$ cat src/rtl/sclk_rate_sched.sv
// SPI serial-clock run/stop and rate controller: registered clk_out plus rise/fall enables.
// Rate selects are taken through a one-deep slot (sel_ready low while occupied) and applied at falls.
module sclk_rate_sched #(
  parameter int CNT_W = 8,
  parameter int HALF0 = 2,
  parameter int HALF1 = 1,
  parameter int HALF2 = 4,
  parameter int HALF3 = 1
) (
  input  logic       clk,
  input  logic       rst,
  input  logic [1:0] sel_in,
  input  logic       sel_valid,
  output logic       sel_ready,
  input  logic       run,
  output logic       clk_out,
  output logic       rise_en,
  output logic       fall_en,
  output logic [1:0] active_sel,
  output logic       busy
);

  if (HALF0 < 1 || HALF0 >= (1 << CNT_W) || HALF1 < 1 || HALF1 >= (1 << CNT_W) ||
      HALF2 < 1 || HALF2 >= (1 << CNT_W) || HALF3 < 1 || HALF3 >= (1 << CNT_W)) begin : g_half_range
    $error("sclk_rate_sched: every HALFn must be in [1, 2**CNT_W)");
  end

  localparam logic [CNT_W-1:0] LAST0 = CNT_W'(HALF0 - 1);
  localparam logic [CNT_W-1:0] LAST1 = CNT_W'(HALF1 - 1);
  localparam logic [CNT_W-1:0] LAST2 = CNT_W'(HALF2 - 1);
  localparam logic [CNT_W-1:0] LAST3 = CNT_W'(HALF3 - 1);

  typedef enum logic [1:0] {
    IDLE     = 2'd0,
    RUN      = 2'd1,
    STOPPING = 2'd2
  } state_t;

  state_t           state, state_n;
  logic [CNT_W-1:0] cnt, cnt_n;
  logic [CNT_W-1:0] cnt_last;
  logic             clk_n, rise_n, fall_n, ready_n, busy_n;
  logic [1:0]       sel_n, pend_sel, pend_n;
  logic             accept, wrap;

  always_comb begin
    cnt_last = LAST1;
    case (active_sel)
      2'b00:   cnt_last = LAST0;
      2'b01:   cnt_last = LAST1;
      2'b10:   cnt_last = LAST2;
      default: cnt_last = LAST3;
    endcase
  end

  assign accept = sel_valid & sel_ready;
  assign wrap   = (cnt == cnt_last);

  always_comb begin
    state_n = state;
    cnt_n   = cnt;
    clk_n   = clk_out;
    rise_n  = 1'b0;
    fall_n  = 1'b0;
    sel_n   = active_sel;
    ready_n = sel_ready;
    pend_n  = pend_sel;

    case (state)
      IDLE: begin
        cnt_n = '0;
        clk_n = 1'b0;
        // No period to protect while idle, so selects take effect immediately.
        if (!sel_ready) begin
          sel_n   = pend_sel;
          ready_n = 1'b1;
        end else if (accept) begin
          sel_n = sel_in;
        end
        if (run) state_n = RUN;
      end

      RUN: begin
        if (accept) begin
          pend_n  = sel_in;
          ready_n = 1'b0;
        end
        if (!run && !clk_out) begin
          state_n = IDLE;
          cnt_n   = '0;
        end else begin
          cnt_n = cnt + CNT_W'(1);
          if (wrap) begin
            cnt_n = '0;
            clk_n = ~clk_out;
            if (clk_out) begin
              fall_n = 1'b1;
              if (!sel_ready) begin
                sel_n   = pend_sel;
                ready_n = 1'b1;
              end
            end else begin
              rise_n = 1'b1;
            end
          end
          // run low here implies clk_out high: finish the high phase first.
          if (!run) state_n = wrap ? IDLE : STOPPING;
        end
      end

      STOPPING: begin
        if (accept) begin
          pend_n  = sel_in;
          ready_n = 1'b0;
        end
        cnt_n = cnt + CNT_W'(1);
        if (wrap) begin
          cnt_n   = '0;
          clk_n   = 1'b0;
          fall_n  = 1'b1;
          state_n = IDLE;
          if (!sel_ready) begin
            sel_n   = pend_sel;
            ready_n = 1'b1;
          end
        end
      end

      default: begin
        state_n = IDLE;
        cnt_n   = '0;
        clk_n   = 1'b0;
      end
    endcase

    busy_n = (state_n != IDLE);
  end

  always_ff @(posedge clk or posedge rst) begin
    if (rst) begin
      state      <= IDLE;
      cnt        <= '0;
      clk_out    <= 1'b0;
      rise_en    <= 1'b0;
      fall_en    <= 1'b0;
      active_sel <= 2'b01;
      sel_ready  <= 1'b1;
      pend_sel   <= 2'b00;
      busy       <= 1'b0;
    end else begin
      state      <= state_n;
      cnt        <= cnt_n;
      clk_out    <= clk_n;
      rise_en    <= rise_n;
      fall_en    <= fall_n;
      active_sel <= sel_n;
      sel_ready  <= ready_n;
      pend_sel   <= pend_n;
      busy       <= busy_n;
    end
  end

endmodule

$ cat config.mk
export PLATFORM = asap7
export DESIGN_NAME = sclk_rate_sched
export DESIGN_NICKNAME = d
export VERILOG_FILES = /design/src/rtl/sclk_rate_sched.sv
export SDC_FILE = /design/constraint.sdc
export NUM_CORES = 1
export LEC_CHECK = 0
export CAP_MARGIN = 20
export CORE_AREA = 1.2 1.2 6.3 6.5
export CORNER = TC
export CTS_CLUSTER_SIZE = 20
export DETAILED_ROUTE_END_ITERATION = 10
export DIE_AREA = 0 0 7.5 7.7
export DONT_BUFFER_PORTS = 1
export MAX_ROUTING_LAYER = M5
export PLACE_DENSITY = 0.77
export SYNTH_ARGS = -nofsm -noshare
export SYNTH_HDL_FRONTEND = slang
export SYNTH_SLANG_ARGS = --single-unit
$ cat constraint.sdc
# times in ps, capacitances in fF
create_clock -name clk -period 340 [get_ports clk]
set_input_delay 102 -clock clk [delete_from_list [all_inputs] [get_ports clk]]
set_output_delay 102 -clock clk [all_outputs]
set_load 5 [all_outputs]
$ cat asap7_excerpts/config.mk
# From asap7/config.mk (excerpt)
# The design's config.mk overrides what is set with ?=.
export DONT_USE_CELLS          = *x1p*_ASAP7* *xp*_ASAP7*
export DONT_USE_CELLS          += SDF* ICG*
export IO_PLACER_H             ?= M4
export IO_PLACER_V             ?= M5
export PLACE_DENSITY ?= 0.60
export MIN_ROUTING_LAYER       ?= M2
export MIN_CLK_ROUTING_LAYER   ?= M4
export MAX_ROUTING_LAYER       ?= M7
$ cat asap7_excerpts/tech.lef
# From asap7/lef/asap7_tech_1x_201209.lef (excerpt)
LAYER M2
  TYPE ROUTING ;
  DIRECTION HORIZONTAL ;
  WIDTH 0.018 ;
  PITCH 0.045 0.036 ;
END M2
LAYER M3
  TYPE ROUTING ;
  DIRECTION VERTICAL ;
  PITCH 0.036 ;
  WIDTH 0.018 ;
END M3
LAYER M4
  TYPE ROUTING ;
  DIRECTION HORIZONTAL ;
  PITCH 0.048 ;
  WIDTH 0.024 ;
END M4
LAYER M5
  TYPE ROUTING ;
  DIRECTION VERTICAL ;
  PITCH 0.048 ;
  WIDTH 0.024 ;
END M5
LAYER M6
  TYPE ROUTING ;
  DIRECTION HORIZONTAL ;
  PITCH 0.064 ;
  WIDTH 0.032 ;
END M6
LAYER M7
  TYPE ROUTING ;
  DIRECTION VERTICAL ;
  PITCH 0.064 ;
  WIDTH 0.032 ;
  TYPE ROUTING ;
  DIRECTION VERTICAL ;
END M7
# From asap7/lef/asap7sc7p5t_28_R_1x_220121a.lef (excerpt)
SITE asap7sc7p5t
  CLASS CORE ;
  SIZE 0.054 BY 0.270 ;
END asap7sc7p5t
$ cat asap7_excerpts/setRC.tcl
# From asap7/setRC.tcl (excerpt)
# kohm/um and fF/um, for estimates until the routed wires are extracted.
set_layer_rc -layer M2 -resistance 4.62311E-02 -capacitance 1.84542E-01
set_layer_rc -layer M3 -resistance 3.63251E-02 -capacitance 1.53955E-01
set_layer_rc -layer M4 -resistance 2.03083E-02 -capacitance 1.89434E-01
set_layer_rc -layer M5 -resistance 1.93005E-02 -capacitance 1.71593E-01
set_layer_rc -layer M6 -resistance 1.18619E-02 -capacitance 1.76146E-01
set_layer_rc -layer M7 -resistance 1.25311E-02 -capacitance 1.47030E-01
set_wire_rc -signal -resistance 3.23151E-02 -capacitance 1.73323E-01
set_wire_rc -clock -resistance 5.13971E-02 -capacitance 1.44549E-01
$ cat asap7_excerpts/cells.lib
/* An excerpt, not the whole library; the values are those that the flow read. It holds, for a
   selection of cell families, the type with the most total area after synthesis (run 1). Some cells
   of the worst setup path after layout (run 1) are included. Some of that path's arcs have their
   delay table, with only the index points near the path's slews and loads. Further tables are
   examples, with their first few index points only. Units and nominal conditions, the same in each
   file, are given once. Everything else is left out. */
/* asap7/lib/NLDM/asap7sc7p5t_INVBUF_RVT_TT_nldm_220122.lib.gz */
library (asap7sc7p5t_INVBUF_RVT_TT_nldm_211120) {
  delay_model : table_lookup;
  capacitive_load_unit (1,ff);
  leakage_power_unit : "1pW";
  time_unit : "1ps";
  voltage_unit : "1V";
  input_threshold_pct_fall : 50;
  input_threshold_pct_rise : 50;
  nom_temperature : 25;
  nom_voltage : 0.7;
  output_threshold_pct_fall : 50;
  output_threshold_pct_rise : 50;
  slew_lower_threshold_pct_fall : 10;
  slew_lower_threshold_pct_rise : 10;
  slew_upper_threshold_pct_fall : 90;
  slew_upper_threshold_pct_rise : 90;
  operating_conditions (PVT_0P7V_25C) {
    process : 1;
    temperature : 25;
    voltage : 0.7;
  }
  lu_table_template (delay_template_7x7_x1) {
    variable_1 : input_net_transition;
    variable_2 : total_output_net_capacitance;
  }
  cell (INVx1_ASAP7_75t_R) {
    area : 0.04374;
    pin (Y) {
      direction : output;
      function : "!A";
      max_capacitance : 46.08;
      timing () {
        related_pin : "A";
        timing_sense : negative_unate;
        timing_type : combinational;
        cell_rise (delay_template_7x7_x1) {
          index_1 ("40, 80");
          index_2 ("5.76, 11.52");
          values ( \
            "39.9619, 62.513", \
            "54.3196, 77.9532" \
          );
        }
      }
    }
    pin (A) {
      direction : input;
      capacitance : 0.619928;
      rise_capacitance : 0.619928;
      fall_capacitance : 0.619647;
    }
  }
}
/* asap7/lib/NLDM/asap7sc7p5t_OA_RVT_TT_nldm_211120.lib.gz */
library (asap7sc7p5t_OA_RVT_TT_nldm_211120) {
  cell (OA21x2_ASAP7_75t_R) {
    area : 0.10206;
    leakage_power () {
      value : 177.822;
    }
    pin (Y) {
      direction : output;
      function : "(A1 * B) + (A2 * B)";
      max_capacitance : 92.16;
    }
    pin (A1) {
      direction : input;
      capacitance : 0.554684;
      rise_capacitance : 0.547145;
      fall_capacitance : 0.554684;
    }
    pin (A2) {
      direction : input;
      capacitance : 0.584891;
      rise_capacitance : 0.583924;
      fall_capacitance : 0.584891;
    }
    pin (B) {
      direction : input;
      capacitance : 0.572654;
      rise_capacitance : 0.572654;
      fall_capacitance : 0.565111;
    }
  }
}
/* asap7/lib/NLDM/asap7sc7p5t_SEQ_RVT_TT_nldm_220123.lib */
library (asap7sc7p5t_SEQ_RVT_TT_nldm_220123) {
  lu_table_template (delay_template_7x7) {
    variable_1 : input_net_transition;
    variable_2 : total_output_net_capacitance;
  }
  power_lut_template (passive_power_template_7x1) {
    variable_1 : input_transition_time;
  }
  cell (DFFASRHQNx1_ASAP7_75t_R) {
    area : 0.37908;
    leakage_power () {
      value : 288.555;
    }
    pin (QN) {
      direction : output;
      function : "IQN";
      max_capacitance : 46.08;
      timing () {
        related_pin : "CLK";
        timing_sense : non_unate;
        timing_type : rising_edge;
        cell_fall (delay_template_7x7) {
          index_1 ("20, 40");
          index_2 ("5.76, 11.52");
          values ( \
            "85.7377, 107.359", \
            "91.4094, 113.046" \
          );
        }
      }
    }
    pin (CLK) {
      direction : input;
      capacitance : 0.462899;
      rise_capacitance : 0.462899;
      fall_capacitance : 0.461096;
      internal_power () {
        when : "(!D * !RESETN * !SETN * !QN)";
        rise_power (passive_power_template_7x1) {
          index_1 ("5, 10");
          values ( \
            "0.267014, 0.264108" \
          );
        }
      }
    }
    pin (D) {
      direction : input;
      capacitance : 0.561679;
      rise_capacitance : 0.561679;
      fall_capacitance : 0.558755;
    }
    pin (RESETN) {
      direction : input;
      capacitance : 0.73979;
      rise_capacitance : 0.73979;
      fall_capacitance : 0.737324;
    }
    pin (SETN) {
      direction : input;
      capacitance : 1.07945;
      rise_capacitance : 1.07724;
      fall_capacitance : 1.07945;
    }
    ff (IQN,IQNN) {
      clear : "!SETN";
      clocked_on : "CLK";
      next_state : "!D";
      preset : "!RESETN";
    }
  }
}
/* asap7/lib/NLDM/asap7sc7p5t_SIMPLE_RVT_TT_nldm_211120.lib.gz */
library (asap7sc7p5t_SIMPLE_RVT_TT_nldm_211120) {
  cell (AND3x1_ASAP7_75t_R) {
    area : 0.08748;
    leakage_power () {
      value : 100.76;
    }
    pin (Y) {
      direction : output;
      function : "(A * B * C)";
      max_capacitance : 46.08;
    }
    pin (A) {
      direction : input;
      capacitance : 0.589755;
      rise_capacitance : 0.589102;
      fall_capacitance : 0.589755;
    }
    pin (B) {
      direction : input;
      capacitance : 0.553015;
      rise_capacitance : 0.553015;
      fall_capacitance : 0.541101;
    }
    pin (C) {
      direction : input;
      capacitance : 0.55229;
      rise_capacitance : 0.55229;
      fall_capacitance : 0.539277;
    }
  }
}
* Yosys cells after proc, flatten, opt, wreduce, memory -nomap -nowiden *
Index checks and enable logic that the tools add are counted.

word-level totals
  output and inout bits = 7
  bits in registers = 19
  logic and storage cells = 70
  bits of input ports = 6

cells by class
  equal/unequal tests = 9
  reductions and logical operators = 11
  bitwise logic cells = 2
  multiplexer cells = 38
  add/sub/neg operators = 1

operators by type and width
  cell                 number
  $mux 2               12
  $mux 1               17
  $mux 8               2
  $pmux 8 s2           1
  $pmux 2 s3           2
  $add 8x1->8 const B  1
  $eq 8x8->1           1
  $ne 2x2->1 const B   4
  $reduce_and 6->1     1
  $eq 2x2->1 const B   2
  $logic_not 2->1      2
  $pmux 1 s2           2
  $pmux 2 s2           1
  $ne 3x3->1 const B   1
  $pmux 1 s3           1
  $reduce_and 3->1     1
  $reduce_bool 3->1    1
  $eq 2x1->1 const B   1
  $logic_not 1->1      2
  $reduce_and 2->1     1
  $reduce_bool 2->1    1
  $reduce_or 2->1      1
  $and 1x1->1          1
  $logic_and 1x1->1    1
  $not 1->1            1

* Longest topological paths before layout *
Gate-level depths: netlist (run 1).

  depth after elaboration = 8
  gate-level depth with buffers = 6

* Worst setup path after synthesis (run 1) *
Ideal clock, no wire load.

  kind = reg-to-reg
  from = register cnt[0]
  to = register cnt[7]
  setup time = 18.9 ps
  buffers on the path = 0
  setup slack = 74.4 ps
  stages on the path, launching flop included = 6
  period minus slack after synthesis = 265.6 ps
  data arrival time = 246.8 ps
  data required time = 321.1 ps
  cell sequence = DFFASRHQNx1 OR4x1 OR2x2 OR3x1 XOR2x2 AND2x2

on the way
  cells in the longest elaborated chain, start to end = 4
  elaborated cells on any way between the ends = 5

ends and longest elaborated chain
  item                                       RTL line     text
  start, declared                            40           logic [CNT_W-1:0] cnt, cnt_n;
  start signal, assigned                     152          cnt <= cnt_n;
  $add 8x1->8 or $eq 8x8->1 (tied branches)  92, 116, 57
  $mux 8 *                                   93, 117
  $mux 8                                     88           if (!run && !clk_out) begin
  $pmux 8 s2 *                               69           case (state)
  net cnt_n[7]                               40

The timed path passes the listed nets; every way through them passes the cells marked *.
A chain may end at the register's enable or synchronous reset.

* Worst setup path in the final report (run 1) *
  from = register sel_ready
  to = output port sel_ready

RTL lines
  item                    RTL line  text
  start, declared         14        output logic sel_ready,
  start signal, assigned  157       sel_ready <= ready_n;

No word-level cell between the ends.

* The excerpt's cells in the synthesized netlist (run 1) *
instances and area
  cell                           number  total area (um2)
  DFFASRHQNx1                    19      7.203
  OA21x2                         7       0.714
  AND3x1                         8       0.700
  INVx1                          16      0.700
  types not in the excerpt (22)  52      5.584
  all cells                      102     14.901

* Slew, load and delay along the final worst setup path (run 1) *
With extracted wires. A load is pins plus wire; the timer also models wire resistance, so a delay can differ from the table's value at that load.

start of the path
  kind = reg-to-output
  clock arrival at the launching flip-flop = 45.3 ps

arcs
  cell         timing arc  transitions  input wire delay (ps)  slew at the input (ps)  output load (fF)  arc delay (ps)
  DFFASRHQNx1  CLK->QN     rise->fall   0.0                    31.8                    6.25              90.5
  INVx1        A->Y        fall->rise   0.8                    61.6                    6.50              50.5

end of the path
  data arrival time = 187.7 ps
  data required time = 238.0 ps
  setup slack = 50.3 ps

==> implementation parameters, run 1 <==
Parameter                              Value

CTS
  Clock Sinks    19
  Post-CTS Setup Inserts    0
  Number of H-tree branching levels    1
  Clk slew on worst S/H paths    32 ps
  TritonCTS clock tree    built
  Clock root buffer    BUFx2_ASAP7_75t_R
  Maximum count of clock buffers along a single path    2
  Source-to-sink clock delay at the later pin of the worst-skew pair    roughly 46 ps
  Number of clock buffers inserted by TritonCTS    3
  CTS Hold Bufs    0
  Number of instances resized during post-cts repair    0

Route
  Vias/cell    5.80
  M4 Wirelength    between 10 and 15 um
  Routed M2 length    87 um
  DR vias    between 900 and 1,000
  Post-Route WL    roughly 220 um
  Number of iterations in the first detailed-routing pass    2
  Count of antenna-violating nets left after detailed routing    0
  DRC viols    0
  M3 wire len    105 um
  Routed length per placed instance    approximately 1.4 um
  Number of DRC markers in iteration 0    12

Worst hold path
  Worst-case hold path end point    state[0]
  Beginning of the worst hold path    run
  Hold Crit Class    in2reg
  Cells on Worst Hold Path    1

Synth
  Number of flip-flops and latches in the synthesized netlist    19
  Arithmetic-cell share of the synthesized area counting full adders, half adders and majority gates    0
  Synth cell types    26
  Main combinational cell family by area after synthesis    simple AND/OR/NAND/NOR gates
  Mapped cell area    between 10 and 15 sq um
  Warnings, synthesis    1
  Post-Syn Instances    slightly above 100
  Share of the synthesized netlist area taken by xor and xnor gates    0.0440
  Primary flip-flop cell chosen by synthesis mapping    DFFASRHQNx1_ASAP7_75t_R
  Share of synthesized registers carrying an async set or reset    1.00
  Register area share after synthesis    0.483
  Share of the synthesized area in compound gates (AO/OA/AOI/OAI)    0.181
  Post-synthesis simple-gate area fraction    0.227
  Syn Area/Cell    about 0.15 sq um

Floorplanning
  Cell Rows    19
  Die height    about 7.7 um
  Io pins    13
  Area inside the core boundary    25.8 sq um
  Full die area    approximately 58 sq um
  Initial Utilization    0.578
  Floorplan die width    around 7.5 um

Outcome
  Outcome    complete, no violations

Placement
  Half-perimeter wire length after placement    166 um
  Last weighted congestion value of the routability-driven placer    between 0.5 and 0.6
  Number of port buffers    0

Timing
  Maximum frequency from static timing analysis    ~3.5 GHz
  Max-slew violation count    0
  Final Hold Vio Count    0
  Setup-failing EPs final    0
  Share of the cycle needed by the critical path after routing    0.852
  Final worst path period need    just under 300 ps
  Fin Setup TNS    0 ps
  Transition time of the tightest slew-check pin    around 160 ps
  Clock Skews    roughly 3.8 ps
  Worst Hold Margin    52.5 ps
  Headroom to the max-slew limit    0.490
  RSZ-0062 raised after global routing    no

Global route
  Overflow left after global routing    0
  Pin count of the biggest net entering global routing    20
  Overall fraction of global-route tracks in use    0.0636
  First-pass GRT wire length    between 300 and 400 um
  Vias in the first global route    895

Setup path
  Required time of the critical path    238 ps
  Register-to-register setup slack    roughly 63 ps
  Crit path largest cell delay    between 90 and 100 ps
  Sequence of cells on the critical path    INVx1
  Endpoint type of the worst setup path    output port
  R2r startpoint    cnt[0]
  Endpoint arrival time on the critical path    between 150 and 200 ps
  Slowest cell on the critical path    DFFASRHQNx1_ASAP7_75t_R
  Startpoint-to-endpoint class of the critical path    reg2out
  Buffers & Inverters on Critical Path    1
  FF-to-FF path depth    5
  Worst setup SP type    flip-flop
  Family of cells with the greatest summed delay on the critical path    flip-flops
  Maximum fanout along the worst path    9
  Endpoint of the most critical register-to-register path    cnt[7]

Finish
  Final-stage net count    130
  Antenna Cells    0
  Synthesis-to-layout area growth    13.8%
  Share of final-layout standard cells stronger than drive strength 1    0.228
  Commonest non-fill, non-tap cells in the layout    DFFASRHQNx1_ASAP7_75t_R, TIEHIx1_ASAP7_75t_R, INVx1_ASAP7_75t_R, AND3x1_ASAP7_75t_R

Pwr
  Power density over cell area    13,500 nW/um^2
  Maximum vdd ir drop    about 7 mV
  Leakage power    approximately 11 nW

Job
  Maximum Capacitance Violations    0
[area by class of cell]
cell class              count  area (sq um)
well taps                  38          1.11
clock buffers               4         0.292
flip-flops and latches     19          7.20
fillers                   148          8.81
inverters                  16         0.700
tie cells                  19         0.831
multi-input cells          64          6.74
repair buffers              1        0.0875
[Yosys cell counts, types with 2 or more instances]
library cell | n | area [sq um]
OAI21x1_ASAP7_75t_R | 4 | 0.467
NOR2x1_ASAP7_75t_R | 2 | 0.175
OA21x2_ASAP7_75t_R | 7 | 0.714
INVx1_ASAP7_75t_R | 16 | 0.700
AND3x1_ASAP7_75t_R | 8 | 0.700
OR3x1_ASAP7_75t_R | 4 | 0.350
AO21x1_ASAP7_75t_R | 4 | 0.350
AND2x2_ASAP7_75t_R | 6 | 0.525
AOI21x1_ASAP7_75t_R | 3 | 0.350
OR4x1_ASAP7_75t_R | 2 | 0.204
AND4x1_ASAP7_75t_R | 2 | 0.204
OA211x2_ASAP7_75t_R | 2 | 0.233
OR2x2_ASAP7_75t_R | 2 | 0.175
XOR2x2_ASAP7_75t_R | 3 | 0.481
AO22x1_ASAP7_75t_R | 2 | 0.262
NAND2x1_ASAP7_75t_R | 7 | 0.612
DFFASRHQNx1_ASAP7_75t_R | 19 | 7.20
[how the worst max path moves through the flow]
stage | from | endpoint | slack (ps) | cells after the start
floorplan | cnt[0] | cnt[7] | 74 | 5
global placement | cnt[0] | cnt[7] | 70 | 5
detailed placement | cnt[0] | cnt[7] | 66 | 5
CTS | sel_ready | sel_ready | 51 | 1
global route | sel_ready | sel_ready | 45 | 1
finish | sel_ready | sel_ready | 50 | 1
[where the power goes]
part           internal, W  switching [W]
Combinational    0.0000462      0.0000611
Clock            0.0000120      0.0000196
Sequential       0.0000716      0.0000188
Total             0.000130      0.0000995
[registers in the layout, summed over array words and instances, names as in the netlist]
name        flops
fall_en         1
clk_out         1
sel_ready       1
busy            1
state           2
rise_en         1
pend_sel        2
cnt             8
active_sel      2
[cell families after synthesis]
logic type / after synthesis
AND/OR/NAND/NOR: 36
AO/OA/AOI/OAI: 24
flip-flops: 19
buffers and inverters: 18
XOR/XNOR: 4
other: 1
[per-layer routing]
| layer | GRT usage | part of all wire |
|---|---|---|
| M2 | 0.107 | 0.40 |
| M3 | 0.0993 | 0.48 |
| M4 | 0.0134 | 0.064 |
| M5 | 0.0179 | 0.046 |
| M6 | - | 0 |
| M7 | - | 0 |
[stage by stage]
step | worst slack [ps] | power, W | util | cell area [sq um] | instances
final | 50.3 | 0.000229 | 0.658 | 17.0 | 161
after floorplan | 74.4 | 0.000198 | - | 15.7 | 120
after global placement | 69.9 | 0.000198 | 0.647 | 16.7 | 157
after CTS | 50.6 | 0.000231 | 0.658 | 17.0 | 161
after detailed placement | 66.4 | 0.000200 | 0.647 | 16.7 | 157
after global routing | 45.1 | 0.000239 | 0.658 | 17.0 | 161
No activity file was read; power rests on OpenSTA's default activity.
==> run 2, diff against run 1 <==
--- a/config.mk
+++ b/config.mk
@@ -6,14 +6,14 @@
 export NUM_CORES = 1
 export LEC_CHECK = 0
 export CAP_MARGIN = 20
-export CORE_AREA = 1.2 1.2 6.3 6.5
+export CORE_AREA = 1.2 1.2 7.5 7.7
 export CORNER = TC
 export CTS_CLUSTER_SIZE = 20
 export DETAILED_ROUTE_END_ITERATION = 10
-export DIE_AREA = 0 0 7.5 7.7
+export DIE_AREA = 0 0 8.7 8.9
 export DONT_BUFFER_PORTS = 1
 export MAX_ROUTING_LAYER = M5
-export PLACE_DENSITY = 0.77
+export PLACE_DENSITY_LB_ADDON = 0.08
 export SYNTH_ARGS = -nofsm -noshare
 export SYNTH_HDL_FRONTEND = slang
 export SYNTH_SLANG_ARGS = --single-unit
==> implementation parameters, run 2 (synthesis gave the netlist of run 1 again) <==
Parameter                              Value

Route
  Number of iterations in the first detailed-routing pass    2 (unchanged)
  Routed length per placed instance    1.35 um (about the same)
  Count of antenna-violating nets left after detailed routing    0 (unchanged)
  Post-Route WL    231 um (was 218 um)
  DRC viols    0 (unchanged)
  Vias/cell    5.26 (was 5.80)
  DR vias    899 (was 934)
  Number of DRC markers in iteration 0    3 (was 12)

Outcome
  Outcome    complete, no violations (unchanged)

Setup path
  Startpoint-to-endpoint class of the critical path    reg2out (unchanged)
  Worst setup SP type    flip-flop (unchanged)
  Crit path largest cell delay    90 ps (was 91 ps)
  Required time of the critical path    238 ps (about the same)
  R2r startpoint    cnt[0] (unchanged)
  Endpoint type of the worst setup path    output port (unchanged)
  Register-to-register setup slack    60 ps (was 63 ps)
  Endpoint arrival time on the critical path    186 ps (was 188 ps)
  FF-to-FF path depth    5 (unchanged)
  Family of cells with the greatest summed delay on the critical path    flip-flops (unchanged)
  Startpoint of the most critical setup path    sel_ready (unchanged)
  Endpoint of the most critical register-to-register path    cnt[7] (unchanged)
  Slowest cell on the critical path    DFFASRHQNx1_ASAP7_75t_R (unchanged)
  Sequence of cells on the critical path    INVx1 (unchanged)
  Maximum fanout along the worst path    9 (unchanged)
  Buffers & Inverters on Critical Path    1 (unchanged)

Worst hold path
  Worst-case hold path end point    state[0] (unchanged)
  Cells on Worst Hold Path    1 (unchanged)
  Beginning of the worst hold path    run (unchanged)
  Hold Crit Class    in2reg (unchanged)

Floorplanning
  Die height    8.90 um (was 7.70 um)
  Full die area    77.4 sq um (was 57.8 sq um)
  Initial Utilization    0.386 (was 0.578)
  Cell Rows    23 (was 19)
  Io pins    13 (unchanged)
  Area inside the core boundary    38.6 sq um (was 25.8 sq um)
  Floorplan die width    8.70 um (was 7.50 um)

Finish
  Final-layout fill cell count    230 (was 148)
  Area used by sequential logic in the layout    7.20 sq um (unchanged)
  Cell area after layout    17.4 sq um (was 17.0 sq um)
  Flip-flop count of the largest register after layout    8 (unchanged)
  Synthesis-to-layout area growth    16.5% (was 13.8%)
  Antenna Cells    0 (unchanged)
  Commonest non-fill, non-tap cells in the layout    DFFASRHQNx1_ASAP7_75t_R, TIEHIx1_ASAP7_75t_R, INVx1_ASAP7_75t_R, AND3x1_ASAP7_75t_R (unchanged)
  Area of combinational cells with multiple inputs    6.74 sq um (unchanged)
  Share of final-layout standard cells stronger than drive strength 1    0.240 (was 0.228)
  Largest register by flop count    cnt (unchanged)
  Final-stage net count    132 (was 130)

Timing
  Clock Skews    3.72 ps (was 3.85 ps)
  Share of the cycle needed by the critical path after routing    0.849 (was 0.852)
  RSZ-0062 raised after global routing    no (unchanged)
  Final Hold Vio Count    0 (unchanged)
  Final worst slack    51.5 ps (was 50.3 ps)
  Final worst path period need    288 ps (was 290 ps)
  Headroom to the max-slew limit    0.688 (was 0.490)
  Worst Hold Margin    53.1 ps (was 52.5 ps)
  Setup-failing EPs final    0 (unchanged)
  Maximum frequency from static timing analysis    3.47 GHz (was 3.45 GHz)
  Transition time of the tightest slew-check pin    99.8 ps (was 163 ps)
  Max-slew violation count    0 (unchanged)
  Fin Setup TNS    0 ps (unchanged)

CTS
  Clock root buffer    BUFx2_ASAP7_75t_R (unchanged)
  CTS Hold Bufs    0 (unchanged)
  Post-CTS Setup Inserts    0 (unchanged)
  Source-to-sink clock delay at the later pin of the worst-skew pair    45 ps (was 46 ps)
  Clock Sinks    19 (unchanged)
  Number of instances resized during post-cts repair    0 (unchanged)
  Number of H-tree branching levels    1 (unchanged)
  TritonCTS clock tree    built (unchanged)
  Clk slew on worst S/H paths    32 ps (about the same)
  Number of clock buffers inserted by TritonCTS    3 (unchanged)
  Maximum count of clock buffers along a single path    2 (unchanged)

Pwr
  Leakage power    10.8 nW (was 10.6 nW)
  Maximum vdd ir drop    2.47 mV (was 7.14 mV)
  Total power draw    0.000232 W (was 0.000229 W)
  Power density over cell area    13,400 nW/um^2 (was 13,500 nW/um^2)

Global route
  Vias in the first global route    903 (was 895)
  Overflow left after global routing    0 (unchanged)
  First-pass GRT wire length    408 um (was 374 um)
  Overall fraction of global-route tracks in use    0.0533 (was 0.0636)
  Pin count of the biggest net entering global routing    12 (was 20)

Placement
  Area post-placement    17.1 sq um (was 16.7 sq um)
  Worst slack, placed    66.6 ps (was 66.4 ps)
  Number of port buffers    0 (unchanged)
  Half-perimeter wire length after placement    191 um (was 166 um)
  Last weighted congestion value of the routability-driven placer    0.508 (was 0.515)

Job
  Maximum Capacitance Violations    0 (unchanged)
run 2: stage by stage:
step,util,instances
global placement,0.443,167
global route,0.450,171
CTS,0.450,171
floorplan,-,120
finish,0.450,171
detailed placement,0.443,167
run 2: cell type report:
cell class              instances  area share
clock buffers                   4      0.0168
inverters                      16      0.0403
multi-input cells              64       0.388
flip-flops and latches         19       0.415
well taps                      46      0.0772
tie cells                      19      0.0479
repair buffers                  3      0.0151
run 2: per-layer routing:
metal	track usage	wire length [um]	vias to the layer above
M2	0.0867	102	502
M7	-	0	-
M6	-	0	0
M1	-	-	365
M3	0.0803	106	24
M5	0.0151	6	0
M4	0.0173	15	8
run 2: where the power goes:
part | switching, W | internal, W
Combinational | 0.0000617 | 0.0000484
Sequential | 0.0000187 | 0.0000716
Clock | 0.0000195 | 0.0000120
run 2: how the worst max path moves through the flow:
stage,to,slack [ps],depth (start not counted)
floorplan,cnt[7],74,5
finish,sel_ready,52,1
global placement,cnt[7],69,5
detailed placement,cnt[7],67,5
global route,sel_ready,43,1
CTS,sel_ready,49,1
==> run 3, diff against run 2 <==
==> constraint.sdc (replaced) <==
# times in ps, capacitances in fF
create_clock -name clk -period 290 [get_ports clk]
set_input_delay 87 -clock clk [delete_from_list [all_inputs] [get_ports clk]]
set_output_delay 87 -clock clk [all_outputs]
set_load 5 [all_outputs]
==> implementation parameters, run 3 (synthesis gave the netlist of run 1 again) <==
Parameter                              Value

Timing
  RSZ-0062 raised after global routing    no (unchanged)
  Clock Skews    4.29 ps (was 3.72 ps)
  Fin Setup TNS    0 ps (unchanged)
  Headroom to the max-slew limit    0.619 (was 0.688)
  Transition time of the tightest slew-check pin    122 ps (was 99.8 ps)
  Setup-failing EPs final    0 (unchanged)
  Final Hold Vio Count    0 (unchanged)
  Max-slew violation count    0 (unchanged)
  Final worst path period need    roughly 270 ps
  Maximum frequency from static timing analysis    roughly 3.7 GHz
  Share of the cycle needed by the critical path after routing    0.945

Global route
  M3 routing resource usage after global routing    0.0807 (was 0.0803)
  Overflow left after global routing    0 (unchanged)
  M2 Resource Use GR    0.0927 (was 0.0867)
  M4 Usage GRT    0.0205 (was 0.0173)
  Vias in the first global route    892 (was 903)
  Pin count of the biggest net entering global routing    14 (was 12)
  First-pass GRT wire length    418 um (was 408 um)
  Busiest grt layer    M2 (unchanged)
  Overall fraction of global-route tracks in use    0.0556 (was 0.0533)

Setup path
  Slowest cell on the critical path    DFFASRHQNx1_ASAP7_75t_R (unchanged)
  Required time of the critical path    203 ps (was 238 ps)
  R2r startpoint    cnt[5] (was cnt[0])
  FF-to-FF path depth    5 (unchanged)
  Sequence of cells on the critical path    INVx1 (unchanged)
  Family of cells with the greatest summed delay on the critical path    flip-flops (unchanged)
  Worst setup SP type    flip-flop (unchanged)
  Crit path largest cell delay    90 ps (about the same)
  Endpoint arrival time on the critical path    187 ps (was 186 ps)
  Endpoint type of the worst setup path    output port (unchanged)
  Startpoint-to-endpoint class of the critical path    reg2out (unchanged)
  Endpoint of the most critical register-to-register path    clk_out (was cnt[7])
  Register-to-register setup slack    26 ps (was 60 ps)
  Buffers & Inverters on Critical Path    1 (unchanged)
  Maximum fanout along the worst path    9 (unchanged)

Placement
  Half-perimeter wire length after placement    195 um (was 191 um)
  Last weighted congestion value of the routability-driven placer    0.511 (was 0.508)
  Number of port buffers    0 (unchanged)
  Number of cells after detailed placement    172 (was 167)

Route
  Vias/cell    5.31 (was 5.26)
  DR vias    934 (was 899)
  Count of antenna-violating nets left after detailed routing    0 (unchanged)
  DRC viols    0 (unchanged)
  Post-Route WL    244 um (was 231 um)
  Number of iterations in the first detailed-routing pass    4 (was 2)
  Routed length per placed instance    1.39 um (was 1.35 um)
  Number of DRC markers in iteration 0    34 (was 3)

Worst hold path
  Cells on Worst Hold Path    1 (unchanged)
  Worst-case hold path end point    state[0] (unchanged)
  Hold Crit Class    in2reg (unchanged)
  Beginning of the worst hold path    run (unchanged)

CTS
  TritonCTS clock tree    built (unchanged)
  Clock root buffer    BUFx2_ASAP7_75t_R (unchanged)
  CTS Hold Bufs    0 (unchanged)
  Number of clock buffers inserted by TritonCTS    3 (unchanged)
  Post-CTS Setup Inserts    0 (unchanged)
  Clock Sinks    19 (unchanged)
  Maximum count of clock buffers along a single path    2 (unchanged)
  Source-to-sink clock delay at the later pin of the worst-skew pair    46 ps (was 45 ps)
  Clk slew on worst S/H paths    32 ps (about the same)
  Number of H-tree branching levels    1 (unchanged)
  Number of instances resized during post-cts repair    0 (unchanged)

Floorplanning
  Area inside the core boundary    38.6 sq um (unchanged)
  Io pins    13 (unchanged)
  Cell Rows    23 (unchanged)
  Initial Utilization    0.386 (unchanged)
  Die height    8.90 um (unchanged)
  Full die area    77.4 sq um (unchanged)
  Floorplan die width    8.70 um (unchanged)

Finish
  Flip-flop count of the largest register after layout    8 (unchanged)
  Final-layout fill cell count    220 (was 230)
  Commonest non-fill, non-tap cells in the layout    DFFASRHQNx1_ASAP7_75t_R, TIEHIx1_ASAP7_75t_R, INVx1_ASAP7_75t_R, AND3x1_ASAP7_75t_R, BUFx3_ASAP7_75t_R (was DFFASRHQNx1_ASAP7_75t_R, TIEHIx1_ASAP7_75t_R, INVx1_ASAP7_75t_R, AND3x1_ASAP7_75t_R)
  Synthesis-to-layout area growth    19.5% (was 16.5%)
  Antenna Cells    0 (unchanged)
  Largest register by flop count    cnt (unchanged)
  Share of final-layout standard cells stronger than drive strength 1    0.269 (was 0.240)
  Final cell count without fillers    176 (was 171)
  Final-stage net count    137 (was 132)

Job
  Maximum Capacitance Violations    0 (unchanged)

Pwr
  Power density over cell area    15,800 nW/um^2 (was 13,400 nW/um^2)
  Total power draw    0.000282 W (was 0.000232 W)
  Leakage power    11.7 nW (was 10.8 nW)
  Maximum vdd ir drop    3.41 mV (was 2.47 mV)

Outcome
  Outcome    complete, no violations (unchanged)
[run 3: cell count changes in the layout (fill, tap and decap cells not counted)]
cell	change
BUFx3_ASAP7_75t_R	+5
[run 3: stage by stage]
| step | hold slack (ps) | cell area (sq um) | utilization | setup slack [ps] |
|---|---|---|---|---|
| finish | 37.5 | 17.8 | 0.462 | 16.0 |
| global route | 32.7 | 17.8 | 0.462 | 6.03 |
| CTS | 35.7 | 17.8 | 0.462 | 14.4 |
| detailed placement | 62.9 | 17.5 | 0.454 | 31.9 |
| global placement | 63.4 | 17.5 | 0.454 | 30.3 |
| floorplan | 59.0 | 15.7 | - | 24.4 |
[run 3: report_power, final]
| group | internal (W) | leakage, nW | switching [W] |
|---|---|---|---|
| registers | 0.0000840 | 3.03 | 0.0000170 |
| clock network | 0.0000141 | 0.273 | 0.0000228 |
| logic | 0.0000640 | 8.36 | 0.0000803 |
[run 3: worst max path at each step]
stage | startpoint | to | cells after the start
2_1_floorplan | cnt[0] | cnt[7] | 5
3_3_place_gp | active_sel[0] | clk_out | 5
3_5_place_dp | cnt[5] | clk_out | 5
4_1_cts | sel_ready | sel_ready | 1
5_1_grt | sel_ready | sel_ready | 1
6_report | sel_ready | sel_ready | 1
[run 3: layout make-up]
cell class / instances / area [sq um] / area share
Clock buffer: 4 / 0.292 / 0.0164
Inverter: 16 / 0.700 / 0.0393
Multi-Input combinational cell: 64 / 6.74 / 0.378
Sequential cell: 19 / 7.20 / 0.405
Tap cell: 46 / 1.34 / 0.0753
Tie cell: 19 / 0.831 / 0.0467
Timing Repair Buffer: 8 / 0.700 / 0.0393
[run 3: layer usage]
| metal | share of wire | routed length [um] | up-vias |
|---|---|---|---|
| M3 | 0.48 | 118 | 28 |
| M6 | 0 | 0 | 0 |
| M4 | 0.070 | 17 | 7 |
| M2 | 0.43 | 104 | 525 |
| M1 | - | - | 374 |
| M5 | 0.016 | 4 | 0 |
| M7 | 0 | 0 | - |
